`src/rtl/coin_vend_ctrl.sv`:
```
// rtl/coin_vend_ctrl.sv - coin-operated vend controller: credit, dispense pulse, change strobe.
// Optional refund input enabled by defining COIN_VEND_CANCEL_EN.
module coin_vend_ctrl #(
    parameter int PRICE       = 10,
    parameter int COIN_W      = 4,
    parameter int SUM_W       = 5,
    parameter int DISP_CYCLES = 4
) (
    input  logic              clk,
    input  logic              rst,
`ifdef COIN_VEND_CANCEL_EN
    input  logic              cancel,
`endif
    input  logic              coin_valid,
    input  logic [COIN_W-1:0] coin,
    output logic              despencer,
    output logic              change_valid,
    output logic [SUM_W-1:0]  change,
    output logic              coin_reject,
    output logic              LED_Yellow,
    output logic              LED_Green
);

    localparam int CNT_W = $clog2(DISP_CYCLES + 1);
    localparam logic [SUM_W:0] PRICE_W = (SUM_W + 1)'(PRICE);

    if ((PRICE < 1) || (DISP_CYCLES < 1) ||
        ((PRICE - 1) + (2 ** COIN_W - 1) > (2 ** SUM_W - 1))) begin : g_param_check
        $error("coin_vend_ctrl: illegal PRICE/COIN_W/SUM_W/DISP_CYCLES combination");
    end

    typedef enum logic [1:0] {
        IDLE     = 2'd0,
        COLLECT  = 2'd1,
        DISPENSE = 2'd2,
        CHANGE   = 2'd3
    } state_t;

    state_t             state_q, state_d;
    logic [SUM_W-1:0]   sum_q, sum_d;
    logic [SUM_W-1:0]   excess_q, excess_d;
    logic [CNT_W-1:0]   cnt_q, cnt_d;
    logic               coin_reject_q, coin_reject_d;

    logic               cancel_req;
    logic               offered;
    logic [SUM_W:0]     total;

`ifdef COIN_VEND_CANCEL_EN
    assign cancel_req = cancel;
`else
    assign cancel_req = 1'b0;
`endif

    assign offered = coin_valid && (coin != '0);
    // One spare bit so the price comparison never sees a wrapped sum.
    assign total   = {1'b0, sum_q} + (SUM_W + 1)'(coin);

    always_comb begin
        state_d       = state_q;
        sum_d         = sum_q;
        excess_d      = excess_q;
        cnt_d         = cnt_q;
        coin_reject_d = 1'b0;
        case (state_q)
            IDLE, COLLECT: begin
                if ((state_q == COLLECT) && cancel_req) begin
                    // Refund only the credit held before this cycle.
                    excess_d      = sum_q;
                    sum_d         = '0;
                    state_d       = CHANGE;
                    coin_reject_d = offered;
                end else if (offered) begin
                    if (total >= PRICE_W) begin
                        excess_d = SUM_W'(total - PRICE_W);
                        sum_d    = '0;
                        cnt_d    = CNT_W'(DISP_CYCLES);
                        state_d  = DISPENSE;
                    end else begin
                        sum_d   = SUM_W'(total);
                        state_d = COLLECT;
                    end
                end
            end
            DISPENSE: begin
                coin_reject_d = offered;
                if (cnt_q == CNT_W'(1)) begin
                    cnt_d   = '0;
                    state_d = (excess_q != '0) ? CHANGE : IDLE;
                end else begin
                    cnt_d = cnt_q - CNT_W'(1);
                end
            end
            CHANGE: begin
                coin_reject_d = offered;
                excess_d      = '0;
                state_d       = IDLE;
            end
            default: state_d = IDLE;
        endcase
    end

    always_ff @(posedge clk or negedge rst) begin
        if (!rst) begin
            state_q       <= IDLE;
            sum_q         <= '0;
            excess_q      <= '0;
            cnt_q         <= '0;
            coin_reject_q <= 1'b0;
        end else begin
            state_q       <= state_d;
            sum_q         <= sum_d;
            excess_q      <= excess_d;
            cnt_q         <= cnt_d;
            coin_reject_q <= coin_reject_d;
        end
    end

    assign despencer    = (state_q == DISPENSE);
    assign LED_Yellow   = (state_q == DISPENSE);
    assign LED_Green    = (state_q == IDLE);
    assign change_valid = (state_q == CHANGE);
    assign change       = (state_q == CHANGE) ? excess_q : '0;
    assign coin_reject  = coin_reject_q;

endmodule
```
`config.mk`:
```
export PLATFORM = ihp-sg13g2
export DESIGN_NAME = coin_vend_ctrl
export DESIGN_NICKNAME = d
export VERILOG_FILES = /design/src/rtl/coin_vend_ctrl.sv
export SDC_FILE = /design/constraint.sdc
export NUM_CORES = 1
export LEC_CHECK = 0
export ABC_AREA = 1
export BUFFER_PORTS_ARGS = -buffer_cell sg13g2_buf_2
export CAP_MARGIN = 15
export CORE_MARGIN = 25
export CORE_UTILIZATION = 40
export CTS_BUF_LIST = sg13g2_buf_8
export CTS_CLUSTER_DIAMETER = 50
export DETAILED_ROUTE_END_ITERATION = 8
export GPL_TIMING_DRIVEN = 0
export HOLD_SLACK_MARGIN = 0.06
export PLACE_DENSITY = 0.61
export SLEW_MARGIN = 25
export SYNTH_ARGS = -nofsm -noshare
export SYNTH_HDL_FRONTEND = slang
export SYNTH_SLANG_ARGS = --single-unit
```
`constraint.sdc`:
```
create_clock -name clk -period 1.3 [get_ports clk]
set_input_delay 0.195 -clock clk [delete_from_list [all_inputs] [get_ports clk]]
set_output_delay 0.195 -clock clk [all_outputs]
set_load 0.1 [all_outputs]
```
* Word level (Yosys, flattened, before mapping)
Cells that the tools add are included.
Cells by class: reduce and logical (&&, ||, !) cells 12, add/subtract/negate cells 3, $lt $le $gt $ge 1, muxes and demuxes 15, equal/unequal tests 7
Operator list (number):
- $mux W5 | 4
- $pmux W5 S2 | 1
- $mux W3 | 3
- $mux W2 | 4
- $add A5 B4 Y6 | 1
- $ge A6 B4 Y1 const B | 1
- $pmux W2 S3 | 1
- $pmux W3 S2 | 1
- $reduce_and A3 Y1 | 2
- $reduce_bool A5 Y1 | 1
- $sub A5 B4 Y5 const B | 1
- $eq A2 B2 Y1 const B | 2
- $ne A2 B2 Y1 const B | 2
- $reduce_and A2 Y1 | 2
- $reduce_bool A2 Y1 | 2
- $reduce_bool A4 Y1 | 1
- $reduce_or A2 Y1 | 2
- $eq A3 B1 Y1 const B | 1
- $sub A3 B1 Y3 const B | 1
- $eq A2 B1 Y1 const B | 1
- $logic_not A2 Y1 | 1
- $ne A2 B1 Y1 const B | 1
- $pmux W1 S2 | 1
- $logic_and A1 B1 Y1 | 1
Word-level totals: input port bits 7, register bits after elaboration 16, word-level logic and storage cells 43

* Depth between registers and ports, before layout
Gate-level depths: netlist of run 1.
word-level depth 5, depth in mapped cells 12, mapped depth without buffers 12

* Worst setup path before layout of run 1
No wires, ideal clock.
kind flip-flop to output port, from register state_q[1], to output port despencer, setup slack -0.373 ns, cell stages (with the launch flop) 4, arrival 1.478 ns, cell sequence dfrbpq_1 inv_1 nor2_1 buf_1
On the way: word-level cells in the longest chain between the ends 1
Ends and longest elaborated chain:
- start, declared | line 39 | state_t state_q, state_d;
- start signal, assigned | line 111 | state_q <= state_d;
- $eq A2 B2 Y1
- end, declared | line 16 | output logic despencer,
No other way between the ends.

* Final worst setup path of run 1
from register sum_q[0], to register sum_q[3]
On the way: word-level cells in the longest chain between the ends 3
Ends and longest elaborated chain:
- start, declared | line 40 | logic [SUM_W-1:0] sum_q, sum_d;
- start signal, assigned | line 112 | sum_q <= sum_d;
- $add A5 B4 Y6 (*) | line 57 | assign total = {1'b0, sum_q} + (SUM_W + 1)'(coin);
- $ge A6 B4 Y1 | line 74 | if (total >= PRICE_W) begin
- $mux W5 (*) | line 74
Every way passes the cells marked *; elsewhere a longest branch is shown, timed or not. A chain may end at the register's enable or synchronous reset.

==> results.rst, run 1 <==
.. list-table::
   :header-rows: 1

   * - Metric
     - Value
   * - Die Wd
     - between 100 and 150 um
   * - Combined area of the multi-input logic cells
     - 804 um2
   * - Standard cell core area
     - 3800 um2
   * - Proportion of power drawn by combinational gates
     - approximately 45%
   * - Cell count after synthesis
     - 118
   * - RSZ-0062 raised after global routing
     - true
   * - Worst Max-Slew Pin Slew
     - 0.245 ns
   * - Final HPWL DP
     - 2340 um
   * - Cell area after synthesis
     - about 1600 um2
   * - Routed vias
     - 795
   * - Final sum of negative setup slack
     - 0 ns
   * - Hold Vio Cnt, Final
     - 0
   * - Clock root buffer
     - sg13g2_buf_8
   * - Count of filler cells inserted in the layout
     - 234
   * - Layout net count
     - 160
   * - Number of buffers inserted during clock tree synthesis
     - 5
   * - Per-cell routed wire length
     - 19.4 um
   * - Setup Viol. Count Final
     - 0
   * - Max Fclk
     - 850 MHz
   * - Global-route wire length before repair
     - ~5000 um
   * - Number of standard-cell rows in the floorplan
     - 16
   * - Die area
     - 12,900 um2
   * - Worst setup skew after layout
     - 0.00369 ns
   * - Critical-path maximum fanout
     - 5
   * - Tapcells inserted
     - 0
   * - CTS tree
     - done
   * - Largest net degree at the start of global routing
     - 9
   * - Final critical path time including I/O delays and setup
     - 1.18 ns
   * - Total routing resource utilization after global routing
     - 3.58%
   * - Reported leakage power
     - around 120 nW
   * - Initial core utilization
     - 42.6%
   * - GRT overflow
     - 0
   * - Yosys synthesis warning count
     - 1
   * - Growth of design area from synthesis to finish
     - 23.7%
   * - Post-route clock period utilization
     - 90.5%
   * - Type of origin of the critical path
     - register
   * - Ys flop type
     - sg13g2_dfrbpq_1
   * - Number of max-fanout violations in the final report
     - 0
   * - Number of H-tree branching levels
     - 2
   * - Number of antenna violations at the first check in global routing
     - 0
   * - Run status
     - finished clean
   * - Number of DRC markers after the initial detailed-route iteration
     - 41
   * - Fraction of the yosys area taken by sequential cells
     - 45.4%
   * - CTS Hold Bufs
     - 0
   * - RePlAce Congestion
     - 0.495
   * - Post-place instance area
     - approximately 1800 um2
   * - Synthesized area per cell
     - 13.7 um2
   * - Clock tree buffer depth
     - 2
   * - Ordered cell list for the critical path
     - nand2_2 -> o21ai_1 -> xnor2_1 -> nand2_2 -> nand2_2 -> nand2_2 -> buf_1 -> inv_1 -> nand3_1 -> o21ai_1
   * - DIE HEIGHT
     - 114 um
   * - Via count normalized by instance count
     - 5.23
   * - Post-CTS clock slew at the launch and capture registers of the worst setup and hold paths
     - around 0.030 ns
   * - Final core occ
     - 52.6%
   * - Seq cells post-synth
     - 15
   * - Nets in the synthesized netlist
     - 125
   * - Count of antenna diodes in the layout
     - 0
   * - Flop pwr share
     - a little under two fifths
   * - Number of distinct standard cells referenced by the synthesized netlist
     - 20
   * - Detailed-route wire length
     - 2940 um
   * - Worst hold slack after final layout
     - 0.242 ns
   * - Remaining design rule violation count
     - 0
   * - Largest incremental delay on the critical path
     - 0.19 ns
   * - Arrival time of data at the critical path endpoint
     - 1.18 ns
   * - Critical path class
     - register to register
   * - Kind of end point of the critical path
     - register
   * - Number of violations of the max-capacitance limit
     - 0
   * - Slowest cell on the critical path
     - sg13g2_dfrbpq_2
   * - Post-route cell area
     - about 2000 um2
   * - IO buf count
     - 16
   * - Required time worst endpoint
     - about 1.3 ns
   * - Footprint of the flip-flops and latches
     - 737 um2
   * - Switching power of the nets
     - ~0.99 mW
   * - Worst hold path class
     - input port to register
   * - Worst slew margin relative to its limit
     - 90.2%
   * - Pwr per Cell Area
     - between 1000 and 1500 nW/um2
   * - Vias in the first global route
     - between 800 and 900
   * - Source-to-sink clock delay at the later pin of the worst-skew pair
     - 0.14 ns
   * - Clock power share
     - 16.3%
   * - Share of layout cells above drive strength 1
     - between 20% and 30%
   * - Power Internal
     - 1.57 mW
   * - Net Sw Frac
     - 38.6%
   * - Worst path most repeated cell
     - sg13g2_nand2_2
   * - Slew Viols, Final
     - 0
   * - IO Pins
     - 17
   * - Count of antenna-violating nets left after detailed routing
     - 0
   * - Worst supply voltage drop on vdd
     - 7.14 mV
   * - Number of clock sinks
     - 15
   * - Number of iterations in the first detailed-routing pass
     - 4
[cells in the mapped netlist (2+ instances only)]
master,n,share of area (%)
sg13g2_nand2_1,24,11
sg13g2_dfrbpq_1,15,45
sg13g2_inv_1,12,4.0
sg13g2_nand3_1,11,6.2
sg13g2_nand2_2,9,6.1
sg13g2_nor2_1,8,3.6
sg13g2_nand2b_1,6,3.4
sg13g2_nor2b_1,6,3.4
sg13g2_nor3_1,6,3.4
sg13g2_o21ai_1,4,2.2
sg13g2_xnor2_1,4,3.6
sg13g2_a21oi_1,3,1.7
sg13g2_buf_1,2,0.90
sg13g2_xor2_1,2,1.8
[logic make-up after synthesis]
kind of cell,share of synthesized area (%)
xor+xnor,5.38
flops,45.4
simple gates,39.2
compound gates,4.59
buf+inv,5.38
[metrics by stage]
| stage | total power, mW | setup WS [ns] | cells |
|---|---|---|---|
| global route | 2.74 | -0.0152 | 152 |
| floorplan | 1.84 | 0.0699 | 118 |
| global placement | 2.04 | 0.00896 | 134 |
| CTS | 2.50 | 0.0112 | 145 |
| finish | 2.57 | 0.123 | 152 |
| detailed placement | 2.07 | -0.125 | 138 |
[critical path: cells and delay by family (launching register included)]
kind,cells,cell delay [ns]
and+or+nand+nor,5,0.35
AOI/OAI and AO/OA,2,0.21
DFF,1,0.19
xor gates and xnor gates,1,0.16
buffers and inverters,2,0.13
[layer usage]
layer	vias to the layer above	track usage, %	wire (um)
Metal1	456	-	-
Metal2	335	8.79	1560
Metal3	4	5.88	1350
Metal4	0	0	32
Metal5	-	0	0
[timing repair]
item,CTS,global route
setup endpoints to repair,6,9
setup buffers,1,7
resized for setup,1,4
pin swaps,1,4
[path summary, 6_finish.rpt]
check                            startpoint     endpoint  slack (ns)  depth (start not counted)
worst max register to register     sum_q[0]     sum_q[3]        0.12                         10
worst min-delay path             coin_valid  coin_reject        0.24                          3
min in group asynchronous               rst  excess_q[4]        0.46                          2
worst min register to register  excess_q[0]  excess_q[0]        0.30                          2
worst max-delay path               sum_q[0]     sum_q[3]        0.12                         10
max in group asynchronous               rst     cnt_q[0]        0.78                          2
[state kept, by name, indices dropped and copies added (netlist names)]
name         flops
excess_q         5
sum_q            4
cnt_q            3
state_q          2
coin_reject      1
[cell type report]
type,instances,share of cell area (%)
Multi-Input combinational cell,88,40.2
Sequential cell,15,36.8
Timing Repair Buffer,28,12.4
Clock buffer,5,5.89
Inverter,13,3.63
Buffer,2,0.816
Clock inverter,1,0.272
[power by group through the flow]
stage,Combinational [mW],Clock (mW),Sequential (mW)
CTS,1.09,0.425,0.984
floorplan,0.852,0,0.991
global placement,1.05,0,0.985
finish,1.16,0.417,0.984
detailed placement,1.08,0,0.989
global route,1.29,0.448,1.01
[cells in the final DEF, fill, tap and decap left out, types with 7 or more instances in the layout]
cell,instances
sg13g2_inv_1,13
sg13g2_nand2_2,10
sg13g2_nand2_1,23
sg13g2_buf_1,12
sg13g2_buf_2,17
sg13g2_nor2_1,7
sg13g2_nand3_1,11
sg13g2_dfrbpq_1,14
Power figures use the tool's default switching activity.
==> run 2, diff against run 1 <==
Settings changed: CORE_AREA set to 25 25 88 91, CORE_MARGIN 25 to not set, CORE_UTILIZATION 40 to not set, DIE_AREA set to 0 0 113 116, PLACE_DENSITY 0.61 to 0.63.
==> results.rst, run 2 (synthesis results as in run 1) <==
.. list-table::
   :header-rows: 1

   * - Metric
     - Value
   * - CTS tree
     - done (unchanged)
   * - Global-route wire length before repair
     - 5050 um (was 4890 um)
   * - Commonest cells after routing, fill and taps aside
     - 23 x sg13g2_nand2_1, 18 x sg13g2_buf_2, 16 x sg13g2_buf_1, 14 x sg13g2_dfrbpq_1, 12 x sg13g2_inv_1 (was 23 x sg13g2_nand2_1, 17 x sg13g2_buf_2, 14 x sg13g2_dfrbpq_1, 13 x sg13g2_inv_1, 12 x sg13g2_buf_1)
   * - Reported leakage power
     - 130 nW (was 122 nW)
   * - Worst path most repeated cell
     - sg13g2_nand2_2 (unchanged)
   * - Number of H-tree branching levels
     - 2 (unchanged)
   * - Worst hold path class
     - input port to register (unchanged)
   * - Number of antenna violations at the first check in global routing
     - 0 (unchanged)
   * - Critical path class
     - register to register (unchanged)
   * - Final HPWL DP
     - 2340 um (about the same)
   * - Buffers & Inverters on Critical Path
     - 1 (was 2)
   * - Worst Max-Slew Pin Slew
     - 0.229 ns (was 0.245 ns)
   * - Worst setup skew after layout
     - 0.00257 ns (was 0.00369 ns)
   * - Source-to-sink clock delay at the later pin of the worst-skew pair
     - 0.14 ns (about the same)
   * - Remaining design rule violation count
     - 0 (unchanged)
   * - Kind of end point of the critical path
     - register (unchanged)
   * - Initial core utilization
     - 40.4% (was 42.6%)
   * - Clock tree buffer depth
     - 2 (unchanged)
   * - Type of origin of the critical path
     - register (unchanged)
   * - Number of max-fanout violations in the final report
     - 0 (unchanged)
   * - Run status
     - finished clean (unchanged)
   * - Largest net degree at the start of global routing
     - 9 (unchanged)
   * - Critical-path maximum fanout
     - 8 (was 5)
   * - Pwr per Cell Area
     - 1280 nW/um2 (about the same)
   * - Required time worst endpoint
     - 1.32 ns (was 1.30 ns)
   * - Register containing the most flip-flops in the final layout
     - excess_q (unchanged)
   * - Count of antenna diodes in the layout
     - 0 (unchanged)
   * - Post-CTS clock slew at the launch and capture registers of the worst setup and hold paths
     - 0.03 ns (about the same)
   * - Ordered cell list for the critical path
     - nand2_2 -> o21ai_1 -> xnor2_1 -> nand2_2 -> nand2_2 -> nand2_2 -> nand2_2 -> buf_4 -> nand3_1 -> nand2_1 (was nand2_2 -> o21ai_1 -> xnor2_1 -> nand2_2 -> nand2_2 -> nand2_2 -> buf_1 -> inv_1 -> nand3_1 -> o21ai_1)
   * - Die area
     - 13,100 um2 (was 12,900 um2)
   * - Top Registers
     - excess_q (5), sum_q (4), cnt_q (3) (unchanged)
   * - Final critical path time including I/O delays and setup
     - 1.22 ns (was 1.18 ns)
   * - IO buf count
     - 16 (unchanged)
   * - Slowest cell on the critical path
     - sg13g2_dfrbpq_2 (unchanged)
   * - Layout net count
     - 165 (was 160)
   * - RePlAce Congestion
     - 0.497 (was 0.495)
   * - Worst supply voltage drop on vdd
     - 9.58 mV (was 7.14 mV)
   * - GRT overflow
     - 0 (unchanged)
   * - Per-cell routed wire length
     - 20.0 um (was 19.4 um)
   * - Number of DRC markers after the initial detailed-route iteration
     - 50 (was 41)
   * - Growth of design area from synthesis to finish
     - 25.9% (was 23.7%)
   * - Number of violations of the max-capacitance limit
     - 0 (unchanged)
   * - Hold Vio Cnt, Final
     - 0 (unchanged)
   * - Tapcells inserted
     - 0 (unchanged)
   * - Standard cell core area
     - 4010 um2 (was 3800 um2)
   * - Setup Slack @ Placement
     - -0.126 ns (was -0.125 ns)
   * - Clock root buffer
     - sg13g2_buf_8 (unchanged)
   * - Detailed-route wire length
     - 3140 um (was 2940 um)
   * - Total placed cells including tap cells
     - 138 (unchanged)
   * - Post-route cell area
     - 2040 um2 (was 2000 um2)
   * - Max Fclk
     - 819 MHz (was 850 MHz)
   * - Number of standard-cell rows in the floorplan
     - 17 (was 16)
   * - Number of buffers inserted during clock tree synthesis
     - 5 (unchanged)
   * - Largest incremental delay on the critical path
     - 0.19 ns (about the same)
   * - Number of iterations in the first detailed-routing pass
     - 4 (unchanged)
   * - Most common cell after layout, fill and taps aside
     - sg13g2_nand2_1 (unchanged)
   * - Vias in the first global route
     - 869 (was 826)
   * - Post-place instance area
     - 1800 um2 (unchanged)
   * - Routed vias
     - 839 (was 795)
   * - Non-filler instance count after layout
     - 157 (was 152)
   * - Arrival time of data at the critical path endpoint
     - 1.24 ns (was 1.18 ns)
   * - Via count normalized by instance count
     - 5.34 (was 5.23)
   * - Die Wd
     - 113 um (was 114 um)
   * - Max FFs per register
     - 5 (unchanged)
   * - Share of layout cells above drive strength 1
     - 25.5% (was 24.3%)
   * - Count of antenna-violating nets left after detailed routing
     - 0 (unchanged)
   * - DIE HEIGHT
     - 116 um (was 114 um)
   * - Category of cells accounting for the largest share of critical-path delay
     - simple AND/OR/NAND/NOR gates (unchanged)
   * - Slew Viols, Final
     - 0 (unchanged)
   * - Total routing resource utilization after global routing
     - 3.62% (was 3.58%)
   * - Fin worst setup slack
     - 0.0788 ns (was 0.123 ns)
   * - IO Pins
     - 17 (unchanged)
   * - Post-route clock period utilization
     - 93.9% (was 90.5%)
   * - Number of clock sinks
     - 15 (unchanged)
   * - Total power
     - 2.62 mW (was 2.57 mW)
   * - Worst slew margin relative to its limit
     - 90.9% (was 90.2%)
   * - Setup Viol. Count Final
     - 0 (unchanged)
run 2: tightest hold or removal path: cells and delay by family:
family / cells / cell delay, ns
buf+inv: 1 / 0.06
simple gates: 2 / 0.10
run 2: worst paths after layout:
kind	startpoint	endpoint	slack, ns	depth (start not counted)
max	sum_q[0]	cnt_q[2]	0.08	10
min	coin_valid	coin_reject	0.24	3
max in group asynchronous	rst	cnt_q[0]	0.54	3
min reg2reg	excess_q[2]	excess_q[2]	0.30	2
min in group asynchronous	rst	excess_q[3]	0.47	2
max reg2reg	sum_q[0]	cnt_q[2]	0.08	10
run 2: layer usage:
| layer | wire length (um) | track usage, % | vias up |
|---|---|---|---|
| Metal1 | - | - | 468 |
| Metal2 | 1740 | 8.97 | 359 |
| Metal3 | 1360 | 5.74 | 12 |
| Metal4 | 42 | 0.0703 | 0 |
| Metal5 | 0 | 0 | - |
run 2: where the power goes:
group | switching, mW | internal [mW] | total, mW
Clock | 0.135 | 0.285 | 0.420
Sequential | 0.0904 | 0.892 | 0.983
Combinational | 0.799 | 0.414 | 1.21
Total | 1.02 | 1.59 | 2.62
run 2: stage by stage:
step	TNS [ns]	hold WS, ns	util [%]
floorplan	0	0.278	-
global placement	0	0.292	44.1
detailed placement	-0.671	0.298	44.8
CTS	0	0.242	48.6
global route	-0.250	0.253	50.8
finish	0	0.243	50.8
run 2: area by class of cell:
class	count	area, um2
fillers	262	1970
multi-input cells	88	809
flip-flops and latches	15	737
repair buffers	33	278
clock buffers	5	118
inverters	13	74.4
plain buffers	2	16.3
clock inverters	1	5.44
run 2: what timing repair did:
| action | 4_1_cts | 5_1_grt |
|---|---|---|
| pin swaps | 3 | 6 |
| hold buffers | 0 | 0 |
| gates resized for setup | 1 | 5 |
| setup endpoints to repair | 6 | 11 |
| setup buffers | 3 | 10 |
==> run 3, diff against run 2 <==
Settings changed: CELL_PAD_IN_SITES_DETAIL_PLACEMENT set to 1, CELL_PAD_IN_SITES_GLOBAL_PLACEMENT set to 1, PLACE_DENSITY 0.63 to 0.78.
==> results.rst, run 3 (synthesis results as in run 1) <==
.. list-table::
   :header-rows: 1

   * - Metric
     - Value
   * - Run status
     - finished clean (unchanged)
   * - Post-route cell area
     - 2060 um2 (was 2040 um2)
   * - Number of DRC markers after the initial detailed-route iteration
     - 68 (was 50)
   * - Type of origin of the critical path
     - register (unchanged)
   * - Number of H-tree branching levels
     - 2 (unchanged)
   * - Number of standard-cell rows in the floorplan
     - 17 (unchanged)
   * - Metal4 wire length
     - 25 um (was 42 um)
   * - Kind of end point of the critical path
     - output port (was register)
   * - Worst setup skew after layout
     - 0.00131 ns (was 0.00257 ns)
   * - Global-route wire length before repair
     - 5540 um (was 5050 um)
   * - Slowest cell on the critical path
     - sg13g2_dfrbpq_1 (was sg13g2_dfrbpq_2)
   * - Number of iterations in the first detailed-routing pass
     - 3 (was 4)
   * - Total power
     - 2.65 mW (was 2.62 mW)
   * - IO Pins
     - 17 (unchanged)
   * - Setup Slack @ Placement
     - -0.157 ns (was -0.126 ns)
   * - DIE HEIGHT
     - 116 um (unchanged)
   * - GRT overflow
     - 0 (unchanged)
   * - Die Wd
     - 113 um (unchanged)
   * - Final core occ
     - 51.5% (was 50.8%)
   * - Number of max-fanout violations in the final report
     - 0 (unchanged)
   * - Routed vias
     - 870 (was 839)
   * - Per-cell routed wire length
     - 22.3 um (was 20.0 um)
   * - Standard cell core area
     - 4010 um2 (unchanged)
   * - Slew Viols, Final
     - 0 (unchanged)
   * - Share of layout cells above drive strength 1
     - 25.5% (unchanged)
   * - Worst slew margin relative to its limit
     - 90.8% (was 90.9%)
   * - Number of violations of the max-capacitance limit
     - 0 (unchanged)
   * - Post-route clock period utilization
     - 92.4% (was 93.9%)
   * - Number of buffers inserted during clock tree synthesis
     - 5 (unchanged)
   * - RePlAce Congestion
     - 0.490 (was 0.497)
   * - Reported leakage power
     - 115 nW (was 130 nW)
   * - Clock root buffer
     - sg13g2_buf_8 (unchanged)
   * - Fin worst setup slack
     - 0.0984 ns (was 0.0788 ns)
   * - Commonest cells after routing, fill and taps aside
     - 22 x sg13g2_nand2_1, 16 x sg13g2_buf_1, 15 x sg13g2_buf_2, 14 x sg13g2_dfrbpq_1, 13 x sg13g2_inv_1 (was 23 x sg13g2_nand2_1, 18 x sg13g2_buf_2, 16 x sg13g2_buf_1, 14 x sg13g2_dfrbpq_1, 12 x sg13g2_inv_1)
   * - Count of antenna diodes in the layout
     - 0 (unchanged)
   * - Remaining design rule violation count
     - 0 (unchanged)
   * - Layout net count
     - 165 (unchanged)
   * - Hold Crit Depth
     - 3 (unchanged)
   * - Max FFs per register
     - 5 (unchanged)
   * - Initial core utilization
     - 40.4% (unchanged)
   * - Largest net degree at the start of global routing
     - 9 (unchanged)
   * - Critical path class
     - register to output port (was register to register)
   * - Hold Vio Cnt, Final
     - 0 (unchanged)
   * - Ordered cell list for the critical path
     - nand2_1 -> buf_1 -> buf_1 -> nor2b_1 -> buf_2 (was nand2_2 -> o21ai_1 -> xnor2_1 -> nand2_2 -> nand2_2 -> nand2_2 -> nand2_2 -> buf_4 -> nand3_1 -> nand2_1)
   * - Source-to-sink clock delay at the later pin of the worst-skew pair
     - 0.14 ns (about the same)
   * - Clock tree buffer depth
     - 2 (unchanged)
   * - CTS Hold Bufs
     - 0 (unchanged)
   * - Number of cell instances on the worst register-to-register path
     - 11 (was 10)
   * - Worst hold path class
     - input port to register (unchanged)
   * - Vias in the first global route
     - 892 (was 869)
   * - Growth of design area from synthesis to finish
     - 27.6% (was 25.9%)
   * - Most common cell after layout, fill and taps aside
     - sg13g2_nand2_1 (unchanged)
   * - Final HPWL DP
     - 2560 um (was 2340 um)
   * - Footprint of the flip-flops and latches
     - 737 um2 (unchanged)
   * - RSZ-0062 raised after global routing
     - true
   * - Metal2 Routed Length
     - 2120 um (was 1740 um)
   * - Max Fclk
     - 832 MHz (was 819 MHz)
   * - Register containing the most flip-flops in the final layout
     - excess_q (unchanged)
   * - Tapcells inserted
     - 0 (unchanged)
   * - IO buf count
     - 16 (unchanged)
   * - Total routing resource utilization after global routing
     - 3.89% (was 3.62%)
   * - Required time worst endpoint
     - 1.11 ns (was 1.32 ns)
   * - Worst path most repeated cell
     - sg13g2_buf_1 (was sg13g2_nand2_2)
   * - Total placed cells including tap cells
     - 138 (unchanged)
   * - Number of clock sinks
     - 15 (unchanged)
   * - Worst Max-Slew Pin Slew
     - 0.231 ns (was 0.229 ns)
   * - Pwr per Cell Area
     - 1280 nW/um2 (about the same)
   * - Via count normalized by instance count
     - 5.54 (was 5.34)
   * - Number of antenna violations at the first check in global routing
     - 0 (unchanged)
   * - Non-filler instance count after layout
     - 157 (unchanged)
   * - Count of filler cells inserted in the layout
     - 295 (was 262)
   * - Metal3 wire length
     - 1370 um (was 1360 um)
   * - Count of antenna-violating nets left after detailed routing
     - 0 (unchanged)
   * - CTS tree
     - done (unchanged)
   * - Final critical path time including I/O delays and setup
     - 1.20 ns (was 1.22 ns)
   * - Detailed-route wire length
     - 3510 um (was 3140 um)
   * - Critical-path maximum fanout
     - 8 (unchanged)
   * - Top Registers
     - excess_q (5), sum_q (4), cnt_q (3) (unchanged)
   * - Arrival time of data at the critical path endpoint
     - 1.01 ns (was 1.24 ns)
   * - Setup Viol. Count Final
     - 0 (unchanged)
   * - Largest incremental delay on the critical path
     - 0.22 ns (was 0.19 ns)
   * - Combined area of the multi-input logic cells
     - 813 um2 (was 809 um2)
   * - Post-place instance area
     - 1800 um2 (unchanged)
   * - Die area
     - 13,100 um2 (unchanged)
   * - Worst supply voltage drop on vdd
     - 22.5 mV (was 9.58 mV)
   * - Post-CTS clock slew at the launch and capture registers of the worst setup and hold paths
     - 0.02 ns (was 0.03 ns)
==> run 3: through the flow <==
stage,hold slack (ns),TNS (ns)
floorplan,0.278,0
global placement,0.295,0
detailed placement,0.297,-0.841
CTS,0.237,0
global route,0.246,-0.0864
finish,0.240,0
==> run 3: final cells by class <==
type | count | area share, %
Sequential cell | 15 | 35.7
Buffer | 2 | 0.791
Clock buffer | 5 | 5.71
Timing Repair Buffer | 33 | 14.7
Clock inverter | 1 | 0.264
Multi-Input combinational cell | 88 | 39.4
Inverter | 13 | 3.51
==> run 3: repair_timing <==
item	in CTS	in global routing
setup endpoints to repair	6	16
setup buffers	2	11
gates resized for setup	2	9
pin swaps	2	6
==> run 3: where the power goes <==
| group | total, mW | switching (mW) | internal, mW |
|---|---|---|---|
| clock | 0.424 | 0.139 | 0.285 |
| combinational | 1.24 | 0.818 | 0.419 |
| sequential | 0.988 | 0.0955 | 0.892 |
==> run 3: per-layer routing <==
metal / GRT usage, % / vias up / part of all wire [%]
Metal2: 9.88 / 386 / 60
Metal4: 0 / 0 / 0.71
Metal3: 6.05 / 10 / 39
Metal1: - / 474 / -
Metal5: 0 / - / 0
==> run 3: worst max-delay path: cells and delay by family (launching register included) <==
kind	cells	cell delay, ns
flip-flops	1	0.22
buffers and inverters	3	0.47
AND/OR/NAND/NOR	2	0.18
==> run 3: path summary, 6_finish.rpt <==
kind	startpoint	endpoint	slack [ns]
setup / recovery	state_q[1]	change[4]	0.1
hold / removal	coin_valid	coin_reject	0.24
setup reg to reg	sum_q[0]	sum_q[3]	0.11
hold reg to reg	excess_q[3]	excess_q[3]	0.30
max in group asynchronous	rst	sum_q[3]	0.53
min in group asynchronous	rst	excess_q[3]	0.48
